Note: the PDK is modified. The flow below ran on IHP SG13G2 with a modified .lib file, in which the cells' delays, pin capacitances and power were randomly rescaled. The results are therefore not those of the original IHP SG13G2. The other PDK files (.lef, .gds, wire RC) are unchanged.

<file path="config.mk">
export PLATFORM = ihp-sg13g2
export DESIGN_NAME = serial_broadcast_ctrl
export DESIGN_NICKNAME = d
export VERILOG_FILES = /design/src/rtl/broadcast_pkg.sv /design/src/rtl/serial_shift_reg.sv /design/src/rtl/serial_broadcast_ctrl.sv
export SDC_FILE = /design/constraint.sdc
export NUM_CORES = 1
export LEC_CHECK = 0
export ABC_CLOCK_PERIOD_IN_PS = 1620
export BUFFER_PORTS_ARGS = -buffer_cell sg13g2_buf_4
export CAP_MARGIN = 20
export CORE_UTILIZATION = 48
export DETAILED_ROUTE_END_ITERATION = 6
export LIB_FILES = /design/modified/sg13g2_stdcell_typ_1p20V_25C.lib
export PLACE_DENSITY = 0.71
export SLEW_MARGIN = 20
export SYNTH_ARGS = -nofsm -noshare
export SYNTH_HDL_FRONTEND = slang
export SYNTH_SLANG_ARGS = --single-unit
</file>
<file path="constraint.sdc">
create_clock -name clk -period 1.62 [get_ports clk]
set_input_delay 0.324 -clock clk [delete_from_list [all_inputs] [get_ports clk]]
set_output_delay 0.324 -clock clk [all_outputs]
set_load 0.02 [all_outputs]
</file>
<file path="src/rtl/broadcast_pkg.sv">
// Shared types and constants for the serial broadcast line controller.
package broadcast_pkg;

    localparam int HDR_BITS  = 3;
    localparam int NUM_LINES = 4;

    typedef logic [1:0] lineAddrT;

    typedef enum logic [2:0] {
        IDLE,
        HDR,
        DATA,
        STOP,
        RECOVER
    } bcastStateT;

endpackage

</file>
<file path="src/rtl/serial_shift_reg.sv">
// MSB-first serial-in shift register holding the frame payload.
module serial_shift_reg #(
    parameter int DATA_W = 4
) (
    input  logic              clk,
    input  logic              rst,
    input  logic              shiftEn,
    input  logic              serIn,
    output logic [DATA_W-1:0] q
);

    // Shift left so the first bit received ends up in the MSB.
    always_ff @(posedge clk) begin
        if (rst) begin
            q <= '0;
        end else if (shiftEn) begin
            q <= DATA_W'({q, serIn});
        end
    end

endmodule

</file>
<file path="src/rtl/serial_broadcast_ctrl.sv">
// Serial frame receiver that loads one addressed line register, or all
// four on a broadcast frame, once a valid stop bit has been sampled.
//
// state   | meaning
// --------+-----------------------------------------------------------
// IDLE    | line idle high, waiting for a start bit (0)
// HDR     | capturing bcast, addr[1], addr[0]
// DATA    | shifting in DATA_W payload bits, MSB first
// STOP    | checking the stop bit; commit on 1, reject on 0
// RECOVER | rejected frame, waiting for the line to return high
module serial_broadcast_ctrl
    import broadcast_pkg::*;
#(
    parameter int DATA_W = 4
) (
    input  logic                 clk,
    input  logic                 rst,
    input  logic                 serIn,
    output logic [DATA_W-1:0]    L0,
    output logic [DATA_W-1:0]    L1,
    output logic [DATA_W-1:0]    L2,
    output logic [DATA_W-1:0]    L3,
    output logic [NUM_LINES-1:0] lineValid,
    output logic                 busy,
    output logic                 frameErr
);

    localparam int MAX_CNT = (DATA_W > HDR_BITS) ? DATA_W : HDR_BITS;
    localparam int CNT_W   = $clog2(MAX_CNT);

    bcastStateT          state;
    bcastStateT          stateNext;
    logic [CNT_W-1:0]    bitCnt;
    logic [CNT_W-1:0]    bitCntNext;
    logic                hdrEn;
    logic                shiftEn;
    logic                commit;
    logic                badStop;
    logic [HDR_BITS-1:0] hdrReg;
    logic [DATA_W-1:0]   payload;
    logic [DATA_W-1:0]   lineReg [NUM_LINES];
    logic                bcast;
    lineAddrT            addr;

    assign bcast = hdrReg[2];
    assign addr  = lineAddrT'(hdrReg[1:0]);

    assign L0 = lineReg[0];
    assign L1 = lineReg[1];
    assign L2 = lineReg[2];
    assign L3 = lineReg[3];

    serial_shift_reg #(
        .DATA_W (DATA_W)
    ) uShiftReg (
        .clk     (clk),
        .rst     (rst),
        .shiftEn (shiftEn),
        .serIn   (serIn),
        .q       (payload)
    );

    // State and bit down-counter registers.
    always_ff @(posedge clk) begin
        if (rst) begin
            state  <= IDLE;
            bitCnt <= '0;
        end else begin
            state  <= stateNext;
            bitCnt <= bitCntNext;
        end
    end

    // Next-state decode; the counter is loaded with (bits - 1) on entry to
    // HDR/DATA and the phase ends on its terminal count of zero.
    always_comb begin
        stateNext  = state;
        bitCntNext = bitCnt;
        hdrEn      = 1'b0;
        shiftEn    = 1'b0;
        commit     = 1'b0;
        badStop    = 1'b0;
        case (state)
            IDLE: begin
                if (!serIn) begin
                    stateNext  = HDR;
                    bitCntNext = CNT_W'(HDR_BITS - 1);
                end
            end
            HDR: begin
                hdrEn = 1'b1;
                if (bitCnt == '0) begin
                    stateNext  = DATA;
                    bitCntNext = CNT_W'(DATA_W - 1);
                end else begin
                    bitCntNext = bitCnt - 1'b1;
                end
            end
            DATA: begin
                shiftEn = 1'b1;
                if (bitCnt == '0) begin
                    stateNext = STOP;
                end else begin
                    bitCntNext = bitCnt - 1'b1;
                end
            end
            STOP: begin
                if (serIn) begin
                    commit    = 1'b1;
                    stateNext = IDLE;
                end else begin
                    badStop   = 1'b1;
                    stateNext = RECOVER;
                end
            end
            RECOVER: begin
                if (serIn) begin
                    stateNext = IDLE;
                end
            end
            default: begin
                stateNext = IDLE;
            end
        endcase
    end

    // Header capture, line registers and registered strobes/busy flag.
    always_ff @(posedge clk) begin
        if (rst) begin
            hdrReg    <= '0;
            lineValid <= '0;
            frameErr  <= 1'b0;
            busy      <= 1'b0;
            for (int i = 0; i < NUM_LINES; i++) begin
                lineReg[i] <= '0;
            end
        end else begin
            lineValid <= '0;
            frameErr  <= badStop;
            busy      <= (stateNext != IDLE);
            if (hdrEn) begin
                hdrReg <= {hdrReg[HDR_BITS-2:0], serIn};
            end
            if (commit) begin
                for (int i = 0; i < NUM_LINES; i++) begin
                    if (bcast || (addr == lineAddrT'(i))) begin
                        lineReg[i]   <= payload;
                        lineValid[i] <= 1'b1;
                    end
                end
            end
        end
    end

endmodule

</file>
<file path="ihp-sg13g2_excerpts/config.mk">
# Some lines of ihp-sg13g2/config.mk
# The design's config.mk overrides what is set with ?=.
export DONT_USE_CELLS += \
sg13g2_lgcp_1 \
sg13g2_sighold \
sg13g2_slgcp_1 \
sg13g2_dfrbp_2
export CORE_MARGIN ?= 17.5
export PLACE_DENSITY ?= 0.65
export MIN_ROUTING_LAYER    ?= Metal2
export MAX_ROUTING_LAYER    ?= Metal5
</file>
<file path="ihp-sg13g2_excerpts/tech.lef">
# Some lines of ihp-sg13g2/lef/sg13g2_tech.lef
LAYER Metal1
  TYPE ROUTING ;
  DIRECTION HORIZONTAL ;
  PITCH 0.42 ;
  WIDTH 0.16 ;
END Metal1
LAYER Metal2
  TYPE ROUTING ;
  DIRECTION VERTICAL ;
  PITCH 0.48 ;
  WIDTH 0.20 ;
END Metal2
LAYER Metal3
  TYPE ROUTING ;
  DIRECTION HORIZONTAL ;
  PITCH 0.42 ;
  WIDTH 0.20 ;
END Metal3
LAYER Metal4
  TYPE ROUTING ;
  DIRECTION VERTICAL ;
  PITCH 0.48 ;
  WIDTH 0.20 ;
END Metal4
LAYER Metal5
  TYPE ROUTING ;
  DIRECTION HORIZONTAL ;
  PITCH 0.42 ;
  WIDTH 0.20 ;
END Metal5
# Some lines of ihp-sg13g2/lef/sg13g2_stdcell.lef
SITE CoreSite
  CLASS CORE ;
  SIZE 0.48 BY 3.78 ;
END CoreSite
</file>
<file path="ihp-sg13g2_excerpts/setRC.tcl">
# Some lines of ihp-sg13g2/setRC.tcl
# Resistance in kohm and capacitance in pF, per um of wire. Final timing uses extracted values instead.
set_layer_rc -layer Metal2 -resistance 2.53519E-03 -capacitance 1.69121E-04
set_layer_rc -layer Metal3 -resistance 1.54329E-03 -capacitance 1.82832E-04
set_layer_rc -layer Metal4 -resistance 6.31424E-04 -capacitance 1.66454E-04
set_layer_rc -layer Metal5 -resistance 6.84051E-04 -capacitance 8.57431E-05
set_wire_rc -signal -resistance 2.07259E-03 -capacitance 1.73072E-04
set_wire_rc -clock -resistance 2.48603E-03 -capacitance 1.44812E-04
</file>
<file path="ihp-sg13g2_excerpts/modified/cells.lib">
/* modified .lib: these are not the original PDK's values */
/* An excerpt, not the whole library; the values are the modified ones that the flow read. Cells:
   for some kinds of gate, the type with the most instances after synthesis of the first run. Some
   cells of the worst setup path after synthesis of the first run are included. Some of that path's
   arcs have their delay table, with only the index points near the path's slews and loads. Where
   several tables fit an arc's edges, the slowest sets its delay; tables that set no delay on this
   path are left out. The other tables are samples, cut to their first index points. Other cells,
   attributes and tables are omitted. */
/* /design/modified/sg13g2_stdcell_typ_1p20V_25C.lib (modified) */
library (sg13g2_stdcell_typ_1p20V_25C) {
  delay_model : table_lookup;
  capacitive_load_unit (1,pf);
  leakage_power_unit : "1pW";
  time_unit : "1ns";
  voltage_unit : "1V";
  input_threshold_pct_fall : 50;
  input_threshold_pct_rise : 50;
  nom_voltage : 1.2;
  output_threshold_pct_fall : 50;
  output_threshold_pct_rise : 50;
  slew_lower_threshold_pct_fall : 20;
  slew_lower_threshold_pct_rise : 20;
  slew_upper_threshold_pct_fall : 80;
  slew_upper_threshold_pct_rise : 80;
  power_lut_template (POWER_7x7ds1) {
    variable_1 : input_transition_time;
    variable_2 : total_output_net_capacitance;
  }
  lu_table_template (TIMING_DELAY_7x7ds1) {
    variable_1 : input_net_transition;
    variable_2 : total_output_net_capacitance;
  }
  power_lut_template (passive_POWER_7x1ds1) {
    variable_1 : input_transition_time;
  }
  cell (sg13g2_a21oi_1) {
    area : 9.072;
    cell_leakage_power : 61.8176;
    pin (Y) {
      direction : "output";
      function : "!((A1*A2)+B1)";
      max_capacitance : 0.3;
      timing () {
        related_pin : "A1";
        timing_sense : negative_unate;
        timing_type : combinational;
        cell_rise (TIMING_DELAY_7x7ds1) {
          index_1 ("0.0186, 0.0966, 0.174");
          index_2 ("0.001, 0.0234, 0.039");
          values ( \
            "0.0304916, 0.116157, 0.174678", \
            "0.0472211, 0.137255, 0.196052", \
            "0.0563788, 0.154994, 0.214539" \
          );
        }
      }
    }
    pin (A1) {
      direction : "input";
      capacitance : 0.00334545;
      rise_capacitance : 0.00331437;
      fall_capacitance : 0.00337653;
    }
    pin (A2) {
      direction : "input";
      capacitance : 0.00338493;
      rise_capacitance : 0.00343636;
      fall_capacitance : 0.00333351;
    }
    pin (B1) {
      direction : "input";
      capacitance : 0.0031949;
      rise_capacitance : 0.00327317;
      fall_capacitance : 0.00311665;
    }
  }
  cell (sg13g2_and2_1) {
    area : 9.072;
    cell_leakage_power : 78.4377;
    pin (X) {
      direction : "output";
      function : "(A*B)";
      max_capacitance : 0.3;
      timing () {
        related_pin : "A";
        timing_sense : positive_unate;
        timing_type : combinational;
        cell_rise (TIMING_DELAY_7x7ds1) {
          index_1 ("0.0186, 0.0966, 0.174");
          index_2 ("0.001, 0.0234, 0.039");
          values ( \
            "0.0444193, 0.0905049, 0.119786", \
            "0.0659864, 0.112724, 0.141954", \
            "0.0801394, 0.127431, 0.156812" \
          );
        }
      }
    }
    pin (A) {
      direction : "input";
      capacitance : 0.00246628;
      rise_capacitance : 0.00246804;
      fall_capacitance : 0.00246452;
    }
    pin (B) {
      direction : "input";
      capacitance : 0.00246004;
      rise_capacitance : 0.00251181;
      fall_capacitance : 0.00240826;
    }
  }
  cell (sg13g2_buf_1) {
    area : 7.2576;
    cell_leakage_power : 97.079;
    pin (X) {
      direction : "output";
      function : "A";
      max_capacitance : 0.3;
    }
    pin (A) {
      direction : "input";
      capacitance : 0.00178808;
      rise_capacitance : 0.00181126;
      fall_capacitance : 0.0017649;
    }
  }
  cell (sg13g2_buf_2) {
    area : 9.072;
    pin (X) {
      direction : "output";
      function : "A";
      max_capacitance : 0.6;
      timing () {
        related_pin : "A";
        timing_sense : positive_unate;
        timing_type : combinational;
        cell_rise (TIMING_DELAY_7x7ds1) {
          index_1 ("0.0186, 0.0966");
          index_2 ("0.001, 0.0468");
          values ( \
            "0.0476581, 0.107272", \
            "0.0794821, 0.140015" \
          );
        }
      }
    }
    pin (A) {
      direction : "input";
      capacitance : 0.00206922;
      rise_capacitance : 0.00210377;
      fall_capacitance : 0.00203466;
    }
  }
  cell (sg13g2_buf_4) {
    area : 14.5152;
    pin (X) {
      direction : "output";
      function : "A";
      max_capacitance : 1.2;
      timing () {
        related_pin : "A";
        timing_sense : positive_unate;
        timing_type : combinational;
        cell_fall (TIMING_DELAY_7x7ds1) {
          index_1 ("0.0186, 0.0966");
          index_2 ("0.001, 0.0936");
          values ( \
            "0.0530779, 0.107649", \
            "0.0848683, 0.140297" \
          );
        }
      }
    }
    pin (A) {
      direction : "input";
      capacitance : 0.0029247;
      rise_capacitance : 0.00304877;
      fall_capacitance : 0.00280064;
    }
  }
  cell (sg13g2_dfrbpq_1) {
    area : 48.9888;
    cell_leakage_power : 444.149;
    pin (Q) {
      direction : "output";
      function : "IQ";
      max_capacitance : 0.3;
      timing () {
        related_pin : "CLK";
        timing_sense : non_unate;
        timing_type : rising_edge;
        cell_rise (TIMING_DELAY_7x7ds1) {
          index_1 ("0.0186, 0.0966");
          index_2 ("0.001, 0.0234");
          values ( \
            "0.0953503, 0.135149", \
            "0.118269, 0.158418" \
          );
        }
      }
    }
    pin (CLK) {
      direction : "input";
      capacitance : 0.00232653;
      rise_capacitance : 0.00249425;
      fall_capacitance : 0.00213085;
      internal_power () {
        rise_power (passive_POWER_7x1ds1) {
          index_1 ("0.0186, 0.0966, 0.174");
          values ( \
            "0.0117096, 0.0113001, 0.0113281" \
          );
        }
      }
    }
    pin (D) {
      direction : "input";
      capacitance : 0.00119248;
      rise_capacitance : 0.00118401;
      fall_capacitance : 0.00120096;
    }
    pin (RESET_B) {
      direction : "input";
      capacitance : 0.00427279;
      rise_capacitance : 0.00428114;
      fall_capacitance : 0.00426584;
    }
    ff (IQ,IQN) {
      clear : "RESET_B'";
      clocked_on : "CLK";
      next_state : "D";
    }
  }
  cell (sg13g2_inv_1) {
    area : 5.4432;
    cell_leakage_power : 30.8716;
    pin (Y) {
      direction : "output";
      function : "!(A)";
      max_capacitance : 0.3;
      timing () {
        related_pin : "A";
        timing_sense : negative_unate;
        timing_type : combinational;
        cell_rise (TIMING_DELAY_7x7ds1) {
          index_1 ("0.0186, 0.0966");
          index_2 ("0.001, 0.0234");
          values ( \
            "0.0125445, 0.0517871", \
            "0.0242984, 0.0777012" \
          );
        }
      }
    }
    pin (A) {
      direction : "input";
      capacitance : 0.00346961;
      rise_capacitance : 0.00353223;
      fall_capacitance : 0.00340701;
    }
  }
  cell (sg13g2_mux2_1) {
    area : 18.144;
    cell_leakage_power : 167.511;
    pin (X) {
      direction : "output";
      function : "(!S*A0)+(S*A1)";
      max_capacitance : 0.3;
      timing () {
        related_pin : "S";
        timing_sense : negative_unate;
        timing_type : combinational;
        when : "(A0 * !A1)";
        cell_rise (TIMING_DELAY_7x7ds1) {
          index_1 ("0.0186, 0.0966, 0.174");
          index_2 ("0.001, 0.0234");
          values ( \
            "0.0993833, 0.158931", \
            "0.128022, 0.18766", \
            "0.145833, 0.205448" \
          );
        }
      }
      internal_power () {
        related_pin : "S";
        rise_power (POWER_7x7ds1) {
          index_1 ("0.0186, 0.0966, 0.174");
          index_2 ("0.001, 0.0234, 0.039");
          values ( \
            "0.0154305, 0.0160775, 0.0161243", \
            "0.0152752, 0.0158894, 0.0159887", \
            "0.0152222, 0.015716, 0.0158208" \
          );
        }
      }
    }
    pin (A0) {
      direction : "input";
      capacitance : 0.00280836;
      rise_capacitance : 0.00285124;
      fall_capacitance : 0.00276546;
    }
    pin (A1) {
      direction : "input";
      capacitance : 0.00291346;
      rise_capacitance : 0.00295617;
      fall_capacitance : 0.00287074;
    }
    pin (S) {
      direction : "input";
      capacitance : 0.00510081;
      rise_capacitance : 0.00514756;
      fall_capacitance : 0.00505407;
    }
  }
  cell (sg13g2_nand2_1) {
    area : 7.2576;
    cell_leakage_power : 50.3723;
    pin (Y) {
      direction : "output";
      function : "!(A*B)";
      max_capacitance : 0.3;
    }
    pin (A) {
      direction : "input";
      capacitance : 0.00349198;
      rise_capacitance : 0.00354244;
      fall_capacitance : 0.00344151;
    }
    pin (B) {
      direction : "input";
      capacitance : 0.00360353;
      rise_capacitance : 0.0037462;
      fall_capacitance : 0.00346084;
    }
  }
  cell (sg13g2_nand4_1) {
    area : 10.8864;
    pin (Y) {
      direction : "output";
      function : "!(A*B*C*D)";
      max_capacitance : 0.3;
      timing () {
        related_pin : "A";
        timing_sense : negative_unate;
        timing_type : combinational;
        cell_fall (TIMING_DELAY_7x7ds1) {
          index_1 ("0.0186, 0.0966");
          index_2 ("0.001, 0.0234");
          values ( \
            "0.0331425, 0.137002", \
            "0.0483046, 0.156311" \
          );
        }
      }
    }
    pin (A) {
      direction : "input";
      capacitance : 0.00347395;
      rise_capacitance : 0.00351199;
      fall_capacitance : 0.00343589;
    }
    pin (B) {
      direction : "input";
      capacitance : 0.00364251;
      rise_capacitance : 0.00375945;
      fall_capacitance : 0.00352556;
    }
    pin (C) {
      direction : "input";
      capacitance : 0.00366517;
      rise_capacitance : 0.00379749;
      fall_capacitance : 0.00353286;
    }
    pin (D) {
      direction : "input";
      capacitance : 0.0036292;
      rise_capacitance : 0.00377674;
      fall_capacitance : 0.00348168;
    }
  }
  cell (sg13g2_nor2b_1) {
    area : 9.072;
    cell_leakage_power : 96.3909;
    pin (Y) {
      direction : "output";
      function : "!(A+!B_N)";
      max_capacitance : 0.3;
      timing () {
        related_pin : "A";
        timing_sense : negative_unate;
        timing_type : combinational;
        cell_rise (TIMING_DELAY_7x7ds1) {
          index_1 ("0.0186, 0.0966");
          index_2 ("0.001, 0.0234");
          values ( \
            "0.0211932, 0.100853", \
            "0.0349525, 0.122016" \
          );
        }
      }
      internal_power () {
        related_pin : "B_N";
        rise_power (POWER_7x7ds1) {
          index_1 ("0.0186, 0.0966, 0.174");
          index_2 ("0.001, 0.0234");
          values ( \
            "0.00729095, 0.00757044", \
            "0.00712447, 0.00748222", \
            "0.00706874, 0.00739733" \
          );
        }
      }
    }
    pin (A) {
      direction : "input";
      capacitance : 0.00306965;
      rise_capacitance : 0.00314725;
      fall_capacitance : 0.00299206;
    }
    pin (B_N) {
      direction : "input";
      capacitance : 0.00237923;
      rise_capacitance : 0.00241094;
      fall_capacitance : 0.00234753;
    }
  }
  cell (sg13g2_or2_1) {
    area : 9.072;
    cell_leakage_power : 86.1713;
    pin (X) {
      direction : "output";
      function : "(A+B)";
      max_capacitance : 0.3;
      timing () {
        related_pin : "A";
        timing_sense : positive_unate;
        timing_type : combinational;
        cell_fall (TIMING_DELAY_7x7ds1) {
          index_1 ("0.0966, 0.174");
          index_2 ("0.001, 0.0234");
          values ( \
            "0.1111, 0.170678", \
            "0.129761, 0.190871" \
          );
        }
      }
    }
    pin (A) {
      direction : "input";
      capacitance : 0.00249344;
      rise_capacitance : 0.00248389;
      fall_capacitance : 0.00250297;
    }
    pin (B) {
      direction : "input";
      capacitance : 0.00232009;
      rise_capacitance : 0.00237245;
      fall_capacitance : 0.00226772;
    }
  }
  cell (sg13g2_tiehi) {
    area : 7.2576;
    cell_leakage_power : 59.8081;
    pin (L_HI) {
      direction : "output";
      function : "1";
    }
  }
}
</file>
(results with the modified .lib)
**Word level (Yosys, flattened, before mapping)**

Memories as Yosys holds them, arrays and structs flattened.
Cells that the tools add are included.

- Memories kept: 1
- Flip-flop bits (word level): 18
- Word-level logic and storage cells: 73
- Input port bits: 3
- RAM bits: 16

Memories:

| name | words | bits a word | rd ports | clocked after Yosys merged registers in | wr ports | RTL line | RTL |
|---|---|---|---|---|---|---|---|
| lineReg | 4 | 4 | 4 | 0 | 4 | serial_broadcast_ctrl.sv:41 | `logic [DATA_W-1:0] lineReg [NUM_LINES];` |

- Mux-type cells: 37
- Bitwise logic cells: 6
- Reduce and logical (&&, ||, !) cells: 12
- Add/sub/neg operators: 1
- Equal/unequal tests: 9

Operators by type and width:

| kind | number |
|---|---|
| 1-bit 2-to-1 mux | 23 |
| 4-bit 2-to-1 mux | 4 |
| 3-bit 2-to-1 mux | 5 |
| 3-bit case mux with 5 select lines | 1 |
| 3-bit by 2-bit equality test with 1-bit output, second input constant | 2 |
| 2-bit 2-to-1 mux | 3 |
| 2-bit case mux with 3 select lines | 1 |
| 3-bit nonzero test | 2 |
| 2-bit equality test, second input constant | 2 |
| 2-bit logical NOT | 2 |
| 1-bit logical OR | 4 |
| 2-bit != test, second input constant | 2 |
| 1-bit OR | 4 |
| 2-bit OR reduction | 2 |
| 3-bit by 1-bit equality test with 1-bit output, second input constant | 1 |
| 3-bit equality test, second input constant | 1 |
| 3-bit logical NOT | 1 |
| 3-bit AND reduction | 1 |
| 2-bit by 1-bit equality test with 1-bit output, second input constant | 1 |
| 1-bit NOT | 2 |
| 2-bit by 1-bit subtractor with 2-bit output, second input constant | 1 |

**Logic depth before layout (Yosys ltp)**

Gate-level depths: netlist of the first run.

- Depth in word-level cells: 7
- Mapped depth: 6
- Depth with buffers taken out: 4

**Modules after synthesis**

Synthesis of the first run repeated with hierarchy kept, for this count alone.

- Cells, all modules: 154
- Area, all modules: 2919.4 um2

By module, submodules not included:

| module | area each (um2) | cells an instance | times used |
|---|---|---|---|
| serial_broadcast_ctrl | 2591.0 | 136 | 1 |
| serial_shift_reg | 328.4 | 18 | 1 |

**Worst setup path after synthesis of the first run**

Ideal clock, no wire load.

- Path kind: input-to-reg
- From: input serIn
- To: memory lineReg[0][0]
- Buffers on the path: 2
- Stages: 5
- Arrival: 0.808 ns
- Slack: 0.741 ns
- Path through: buf_2 -> nand4_1 -> or2_1 -> buf_4 -> mux2_1

RTL lines:

| what | RTL line | RTL |
|---|---|---|
| from (decl) | serial_broadcast_ctrl.sv:18 | `input logic serIn,` |
| to (decl) | serial_broadcast_ctrl.sv:41 |  |

**Cells and area after synthesis of the first run, for the excerpt's cell types**

Instances and area:

| cell | number | area of all instances (um2) |
|---|---|---|
| dfrbpq_1 | 34 | 1665.6 |
| mux2_1 | 21 | 381.0 |
| nor2b_1 | 21 | 190.5 |
| a21oi_1 | 12 | 108.9 |
| inv_1 | 6 | 32.7 |
| nand2_1 | 5 | 36.3 |
| buf_1 | 4 | 29.0 |
| and2_1 | 3 | 27.2 |
| buf_2 | 3 | 27.2 |
| buf_4 | 2 | 29.0 |
| or2_1 | 2 | 18.1 |
| nand4_1 | 1 | 10.9 |
| tiehi | 1 | 7.3 |
| types not in the excerpt (9) | 25 | 246.8 |
| all cells | 140 | 2810.5 |

**Cell delays on the worst setup path before layout of the first run**

Ideal clock, no wire load.

- Path kind: input-to-reg
- Input arrival: 0.3240 ns

Arc by arc:

| cell | pins | edge in and out | slew at the input (ns) | fanout | output load (pF) | arc delay (ns) |
|---|---|---|---|---|---|---|
| buf_2 | A -> X | rise -> rise | 0.0000 | 8 | 0.0250 | 0.0712 |
| nand4_1 | A -> Y | rise -> fall | 0.0520 | 4 | 0.0173 | 0.1164 |
| or2_1 | A -> X | fall -> fall | 0.1286 | 1 | 0.0028 | 0.1237 |
| buf_4 | A -> X | fall -> fall | 0.0264 | 5 | 0.0236 | 0.0696 |
| mux2_1 | S -> X | fall -> rise | 0.0281 | 1 | 0.0012 | 0.1034 |

- Arrival: 0.8082 ns
- Data required time: 1.5490 ns
- Slack: 0.7408 ns

(results with the modified .lib)
==> insert_results.sql, run 1 <==
INSERT INTO impl_metrics (metric_group, metric, value, unit) VALUES
('cts', 'cts.hold.buffers_added', '0', ''),
('sta', 'number_of_max_fanout_violations_in_the_final_report', '0', ''),
('sta', 'timing.max_slew.rel_slack', '94.2', '%'),
('synth', 'syn_area_per_cell', '20.1', 'µm²'),
('grt', 'grt_start_max_net_pins', '9', ''),
('critical_path', 'worst-endpoint-required', '1.72', 'ns'),
('finish', 'fillers', '267', ''),
('drt', 'drt_first_iter_violations', '51', ''),
('synth', 'area_share_of_the_largest_cell_type_after_synthesis', '59.3', '%'),
('grt', 'grt_first_pass_wirelength', '6.96', 'mm'),
('placement', 'placement.io_buffers', '24', ''),
('placement', 'placedInstanceArea', '3330', 'µm²'),
('floorplan', 'die_height', '112', 'µm'),
('critical_path', 'worst-r2r-cell-count', '3', ''),
('min_path', 'min_from', 'bitCnt[0]', ''),
('grt', 'leftover_overflow_at_the_end_of_global_routing', '0', ''),
('finish', 'final_design_area_no_fill', '3510', 'µm²'),
('floorplan', 'io_pins', '25', ''),
('floorplan', 'chip_width', '112', 'µm'),
('sta', 'min_period', '0.794', 'ns'),
('cts', 'worstSkewPairLatency', '0.17', 'ns'),
('sta', 'hold_viol', '0', ''),
('critical_path', 'end_kind', 'flip-flop', ''),
('sta', 'finClkSkew', '0.00294', 'ns'),
('finish', 'growth_of_design_area_from_synthesis_to_finish', '24.9', '%'),
('synth', 'synth-seq-area-share', '59.3', '%'),
('sta', 'rsz0062_at_grt', 'no', ''),
('drt', 'detail_route.wl_per_cell', '19.7', 'µm'),
('synth', 'synth.largest_area_cell', 'dfrbpq_1', ''),
('finish', 'drive_gt1_share', '20.3', '%'),
('drt', 'post-route-drc-count', '0', ''),
('floorplan', 'num_tap_cells', '0', ''),
('sta', 'timing.final.max_slew_violations', '0', ''),
('critical_path', 'crit_path_max_fanout', '6', ''),
('run', 'cap_violations', '0', ''),
('min_path', 'hold_path_class', 'flip-flop to flip-flop', ''),
('sta', 'transition_time_at_the_pin_with_the_least_slew_margin', '0.146', 'ns'),
('cts', 'cts.path.max_buffers', '2', ''),
('cts', 'clock_tree_from_tritoncts', 'built', ''),
('critical_path', 'worst-setup-path-type', 'primary input to flip-flop', ''),
('sta', 'fin_crit_sh', '49.0', '%'),
('sta', 'setup_viol', '0', ''),
('synth', 'ys_top_cells_by_area', 'dfrbpq_1 (59%), mux2_1 (14%), nor2b_1 (6.8%)', ''),
('power', 'power_leakage', '137', 'nW'),
('drt', 'drt-pass1-iter-count', '4', ''),
('cts', 'path_clk_slew', '0.03', 'ns'),
('synth', 'unique_cell_type_count_in_the_yosys_netlist', '22', ''),
('grt', 'vias_in_the_first_global_route', '1152', ''),
('floorplan', 'floorplan.initialDensity', '51.6', '%'),
('cts', 'tritoncts_buffers', '9', ''),
('power', 'powerDensity', '570', 'nW/µm²'),
('sta', 'fmaxAchievable', '1.26', 'GHz'),
('grt', 'grt_use_total', '5.24', '%'),
('placement', 'place_hpwl', '3.16', 'mm'),
('cts', 'post_cts.resized_instances', '0', ''),
('critical_path', 'critPathLaunch', 'rst', ''),
('synth', 'syn_area', '2810', 'µm²'),
('min_path', 'min_path_cells', '2', ''),
('run_status', 'run_status', 'complete, no violations', ''),
('cts', 'root_buffer', 'buf_4', ''),
('cts', 'clock_tree.htree_level_count', '3', ''),
('grt', 'antenna_found_initial', '0', ''),
('power', 'irDropWorstVdd', '0.00312', 'V'),
('floorplan', 'die-area', '12400', 'µm²'),
('synth', 'yosysWarningCount', '1', ''),
('cts', 'cts_setup_buffers', '0', ''),
('sta', 'timing.setup.tns', '0', 'ns'),
('finish', 'finish.net_count', '206', ''),
('drt', 'antenna_violating_nets_post_route', '0', ''),
('floorplan', 'core_region_area', '5450', 'µm²'),
('critical_path', 'worst-endpoint-arrival', '0.89', 'ns'),
('cts', 'clock_net_sink_count', '34', ''),
('synth', 'synthesis.instances', '140', ''),
('floorplan', 'row_count', '19', ''),
('drt', 'route.vias.total', '1056', ''),
('finish', 'layout_common_cells', 'dfrbpq_1 (34), tiehi (34), buf_4 (33), nor2b_1 (21), mux2_1 (21)', ''),
('finish', 'antennaDiodeCount', '0', ''),
('synth', 'yosys_register_bits', '34', ''),
('critical_path', 'worstReg2RegStart', 'state[0]', ''),
('drt', 'post_drt_via_cell_ratio', '5.10', ''),
('placement', 'globalplace.congestion', '0.461', ''),
('synth', 'synth_ff_type', 'dfrbpq_1', ''),
('drt', 'drt-total-wl', '4.07', 'mm'),
('critical_path', 'critPathLaunchType', 'primary input', '');
==> area by class of cell <==
| cell class | count | area (µm²) | area share, % |
|---|---|---|---|
| clock buffer | 15 | 185 | 5.27 |
| inverter | 6 | 32.7 | 0.930 |
| multi-input combinational | 89 | 996 | 28.4 |
| sequential | 34 | 1670 | 47.4 |
| tie | 34 | 247 | 7.03 |
| timing repair buffer | 29 | 385 | 11.0 |
==> power breakdown <==
| group | internal, mW | switching (mW) |
|---|---|---|
| combinational | 0.120 | 0.0793 |
| sequential | 1.26 | 0.0278 |
| clock | 0.350 | 0.168 |
| total | 1.73 | 0.275 |
==> synth_stat cells (2+ instances only) <==
library cell and number:
buf_4 2, dfrbpq_1 34, or2_1 2, nor2b_1 21, buf_1 4, nand2_1 5, nand2b_1 4, nor4_1 2
nor2_1 7, nor3_1 5, and2_1 3, inv_1 6, buf_2 3, a21oi_1 12, mux2_1 21, nor2_2 3
==> metal layers <==
metal	wire length, µm	track usage (%)	vias up
Metal2	2060	12.8	451
Metal3	1970	8.64	18
Metal1	-	-	587
Metal5	0	0	-
Metal4	52	0	0
==> through the flow <==
step           total power [mW]  hold WS, ns  setup WS [ns]  util, %  instances
2_1_floorplan              1.47        0.175          0.741        -        173
3_5_place_dp               1.49        0.192          0.644     61.1        192
4_1_cts                    2.01        0.200          0.824     64.5        207
3_3_place_gp               1.48        0.184          0.663     61.1        192
5_1_grt                    2.07        0.209          0.797     64.5        207
6_report                   2.00        0.200          0.826     64.5        207
==> registers in the layout, indices dropped and copies added, names as in the netlist <==
signal and cells:
busy 1, lineValid 4, lineReg 16, uShiftReg.q 4, state 3, hdrReg 3, frameErr 1, bitCnt 2
==> critical path, cell delays in order <==
cell	delay (ns)
buf_4	0.06
nor2_2	0.03
nand4_1	0.14
or2_1	0.20
mux2_1	0.13
==> path summary, 6_finish.rpt <==
check	slack, ns	to
max	0.83	lineReg[0][3]
min reg2reg	0.20	bitCnt[0]
min	0.20	bitCnt[0]
max reg2reg	0.91	lineReg[0][3]
==> logic make-up after synthesis <==
kind of cell / after synthesis / share of synthesized area (%)
flip-flops: 34 / 59.3
AND/OR/NAND/NOR: 54 / 17.0
multiplexers: 21 / 13.6
AO/OA/AOI/OAI: 14 / 4.84
buffers and inverters: 16 / 5.04
other: 1 / 0.258
(Power assumes the default switching activity.)
==> run 2, diff against run 1 <==
--- a/config.mk
+++ b/config.mk
@@ -5,7 +5,7 @@
 export SDC_FILE = /design/constraint.sdc
 export NUM_CORES = 1
 export LEC_CHECK = 0
-export ABC_CLOCK_PERIOD_IN_PS = 1620
+export ABC_CLOCK_PERIOD_IN_PS = 800
 export BUFFER_PORTS_ARGS = -buffer_cell sg13g2_buf_4
 export CAP_MARGIN = 20
 export CORE_UTILIZATION = 48
==> constraint.sdc (replaced) <==
create_clock -name clk -period 0.8 [get_ports clk]
set_input_delay 0.16 -clock clk [delete_from_list [all_inputs] [get_ports clk]]
set_output_delay 0.16 -clock clk [all_outputs]
set_load 0.02 [all_outputs]
(results with the modified .lib)
==> insert_results.sql, run 2 (synthesis gave the netlist of run 1 again) <==
INSERT INTO impl_metrics (metric_group, metric, value, unit) VALUES
('sta', 'hold_viol', '0', ''),
('grt', 'metal2_track_usage_gr', '14.1', '%'),
('floorplan', 'io_pins', '25', ''),
('cts', 'path_clk_slew', '0.03', 'ns'),
('floorplan', 'die_height', '112', 'µm'),
('sta', 'setup_viol', '0', ''),
('drt', 'post-route-drc-count', '0', ''),
('finish', 'largest-register', 'lineReg', ''),
('cts', 'worstSkewPairLatency', '0.18', 'ns'),
('sta', 'fmaxAchievable', '1.50', 'GHz'),
('min_path', 'hold_path_class', 'primary input to flip-flop', ''),
('cts', 'cts.hold.buffers_added', '0', ''),
('grt', 'grt_use_total', '5.35', '%'),
('cts', 'clock_net_sink_count', '34', ''),
('critical_path', 'worst-setup-path-type', 'flip-flop to flip-flop', ''),
('sta', 'timing.setup.tns', '0', 'ns'),
('drt', 'antenna_violating_nets_post_route', '0', ''),
('finish', 'largest_register_ffs', '16', ''),
('grt', 'grt_first_pass_wirelength', '7.04', 'mm'),
('power', 'power.switching_fraction', '14.2', '%'),
('critical_path', 'worst-endpoint-required', '0.90', 'ns'),
('critical_path', 'worst-endpoint-arrival', '0.77', 'ns'),
('floorplan', 'floorplan.initialDensity', '51.6', '%'),
('floorplan', 'num_tap_cells', '0', ''),
('power', 'power_leakage', '133', 'nW'),
('grt', 'vias_in_the_first_global_route', '1120', ''),
('power', 'clock_power_share', '26.3', '%'),
('drt', 'drt-pass1-iter-count', '3', ''),
('cts', 'clock_tree.htree_level_count', '3', ''),
('finish', 'fillers', '284', ''),
('run', 'cap_violations', '0', ''),
('floorplan', 'die-area', '12400', 'µm²'),
('power', 'powerDensity', '1160', 'nW/µm²'),
('cts', 'tritoncts_buffers', '9', ''),
('placement', 'place_hpwl', '3.31', 'mm'),
('grt', 'grt.metal4_usage', '0', '%'),
('finish', 'layout_top_registers', 'lineReg: 16 flops, lineValid: 4 flops, uShiftReg.q: 4 flops', ''),
('drt', 'route.vias.total', '1036', ''),
('sta', 'fin_crit_sh', '83.3', '%'),
('power', 'seq_power_share', '63.8', '%'),
('power', 'irDropWorstVdd', '0.00790', 'V'),
('critical_path', 'critPathLaunchType', 'flip-flop', ''),
('finish', 'layout_common_cells', 'dfrbpq_1 (34), tiehi (34), buf_4 (33), nor2b_1 (21), mux2_1 (21)', ''),
('sta', 'min_period', '0.667', 'ns'),
('cts', 'root_buffer', 'buf_4', ''),
('power', 'design_internal_power', '3.50', 'mW'),
('sta', 'number_of_max_fanout_violations_in_the_final_report', '0', ''),
('floorplan', 'core_region_area', '5450', 'µm²'),
('critical_path', 'crit_path_max_fanout', '7', ''),
('floorplan', 'chip_width', '112', 'µm'),
('drt', 'drt-total-wl', '4.39', 'mm'),
('sta', 'transition_time_at_the_pin_with_the_least_slew_margin', '0.145', 'ns'),
('finish', 'drive_gt1_share', '20.2', '%'),
('placement', 'globalplace.congestion', '0.469', ''),
('drt', 'post_drt_via_cell_ratio', '4.98', ''),
('run_status', 'run_status', 'complete, no violations', ''),
('grt', 'grt-busiest-layer', 'Metal2', ''),
('cts', 'cts.path.max_buffers', '2', ''),
('finish', 'antennaDiodeCount', '0', ''),
('cts', 'post_cts.resized_instances', '0', ''),
('finish', 'fin_cells', '208', ''),
('cts', 'cts_setup_buffers', '0', ''),
('grt', 'leftover_overflow_at_the_end_of_global_routing', '0', ''),
('drt', 'drt_first_iter_violations', '47', ''),
('power', 'comb_power_share', '9.8', '%'),
('critical_path', 'end_kind', 'flip-flop', ''),
('grt', 'groute.layer.metal3.usage', '8.06', '%'),
('grt', 'antenna_found_initial', '0', ''),
('grt', 'grt_start_max_net_pins', '9', ''),
('sta', 'timing.final.max_slew_violations', '0', ''),
('sta', 'finClkSkew', '0.00442', 'ns'),
('finish', 'growth_of_design_area_from_synthesis_to_finish', '25.2', '%'),
('cts', 'clock_tree_from_tritoncts', 'built', ''),
('placement', 'place.detailed.instances', '193', ''),
('finish', 'finish.net_count', '207', ''),
('placement', 'placement.io_buffers', '24', ''),
('floorplan', 'row_count', '19', ''),
('sta', 'rsz0062_at_grt', 'no', ''),
('drt', 'detail_route.wl_per_cell', '21.1', 'µm'),
('power', 'p_sw', '0.579', 'mW'),
('sta', 'timing.max_slew.rel_slack', '94.2', '%');
==> run 2: routing by layer <==
layer   routed length, µm  vias to the layer above
Metal1                  -                      587
Metal2               2350                      440
Metal3               1990                        9
Metal4                 54                        0
Metal5                  0                        -
==> run 2: area by class of cell <==
cell class,instances,area (µm²),area share [%]
Timing Repair Buffer,30,392,11.1
Clock buffer,15,185,5.26
Multi-Input combinational cell,89,996,28.3
Tie cell,34,247,7.01
Inverter,6,32.7,0.928
Sequential cell,34,1670,47.3
==> run 2: worst paths after layout <==
path                                 from            end  cells past startpoint  slack, ns
worst min-delay path                serIn       state[2]                      2       0.11
worst max register to register   state[1]  lineReg[1][2]                      4       0.13
worst min register to register  bitCnt[1]      bitCnt[1]                      2       0.20
worst max-delay path             state[1]  lineReg[1][2]                      4       0.13
==> run 2: metrics by stage <==
| stage | area (µm²) | total power, mW | utilization [%] | setup WS (ns) | hold WS, ns |
|---|---|---|---|---|---|
| floorplan | 3050 | 2.97 | - | 0.0848 | 0.175 |
| global placement | 3330 | 3.01 | 61.2 | 0.0655 | 0.183 |
| detailed placement | 3330 | 3.02 | 61.2 | 0.0492 | 0.192 |
| CTS | 3520 | 4.09 | 64.6 | 0.125 | 0.102 |
| global route | 3520 | 4.21 | 64.6 | 0.0813 | 0.0999 |
| finish | 3520 | 4.08 | 64.6 | 0.133 | 0.109 |
==> run 2: critical path: stages (launching register included) <==
cell and delay [ns]:
dfrbpq_1 0.16, nand4_1 0.10, buf_1 0.10, nor2_2 0.08
mux2_1 0.15
==> run 2: power groups by stage <==
stage / sequential, mW / combinational, mW / clock [mW]
6_report: 2.60 / 0.401 / 1.07
5_1_grt: 2.60 / 0.432 / 1.17
4_1_cts: 2.60 / 0.399 / 1.09
3_5_place_dp: 2.62 / 0.398 / 0
3_3_place_gp: 2.62 / 0.389 / 0
2_1_floorplan: 2.60 / 0.372 / 0
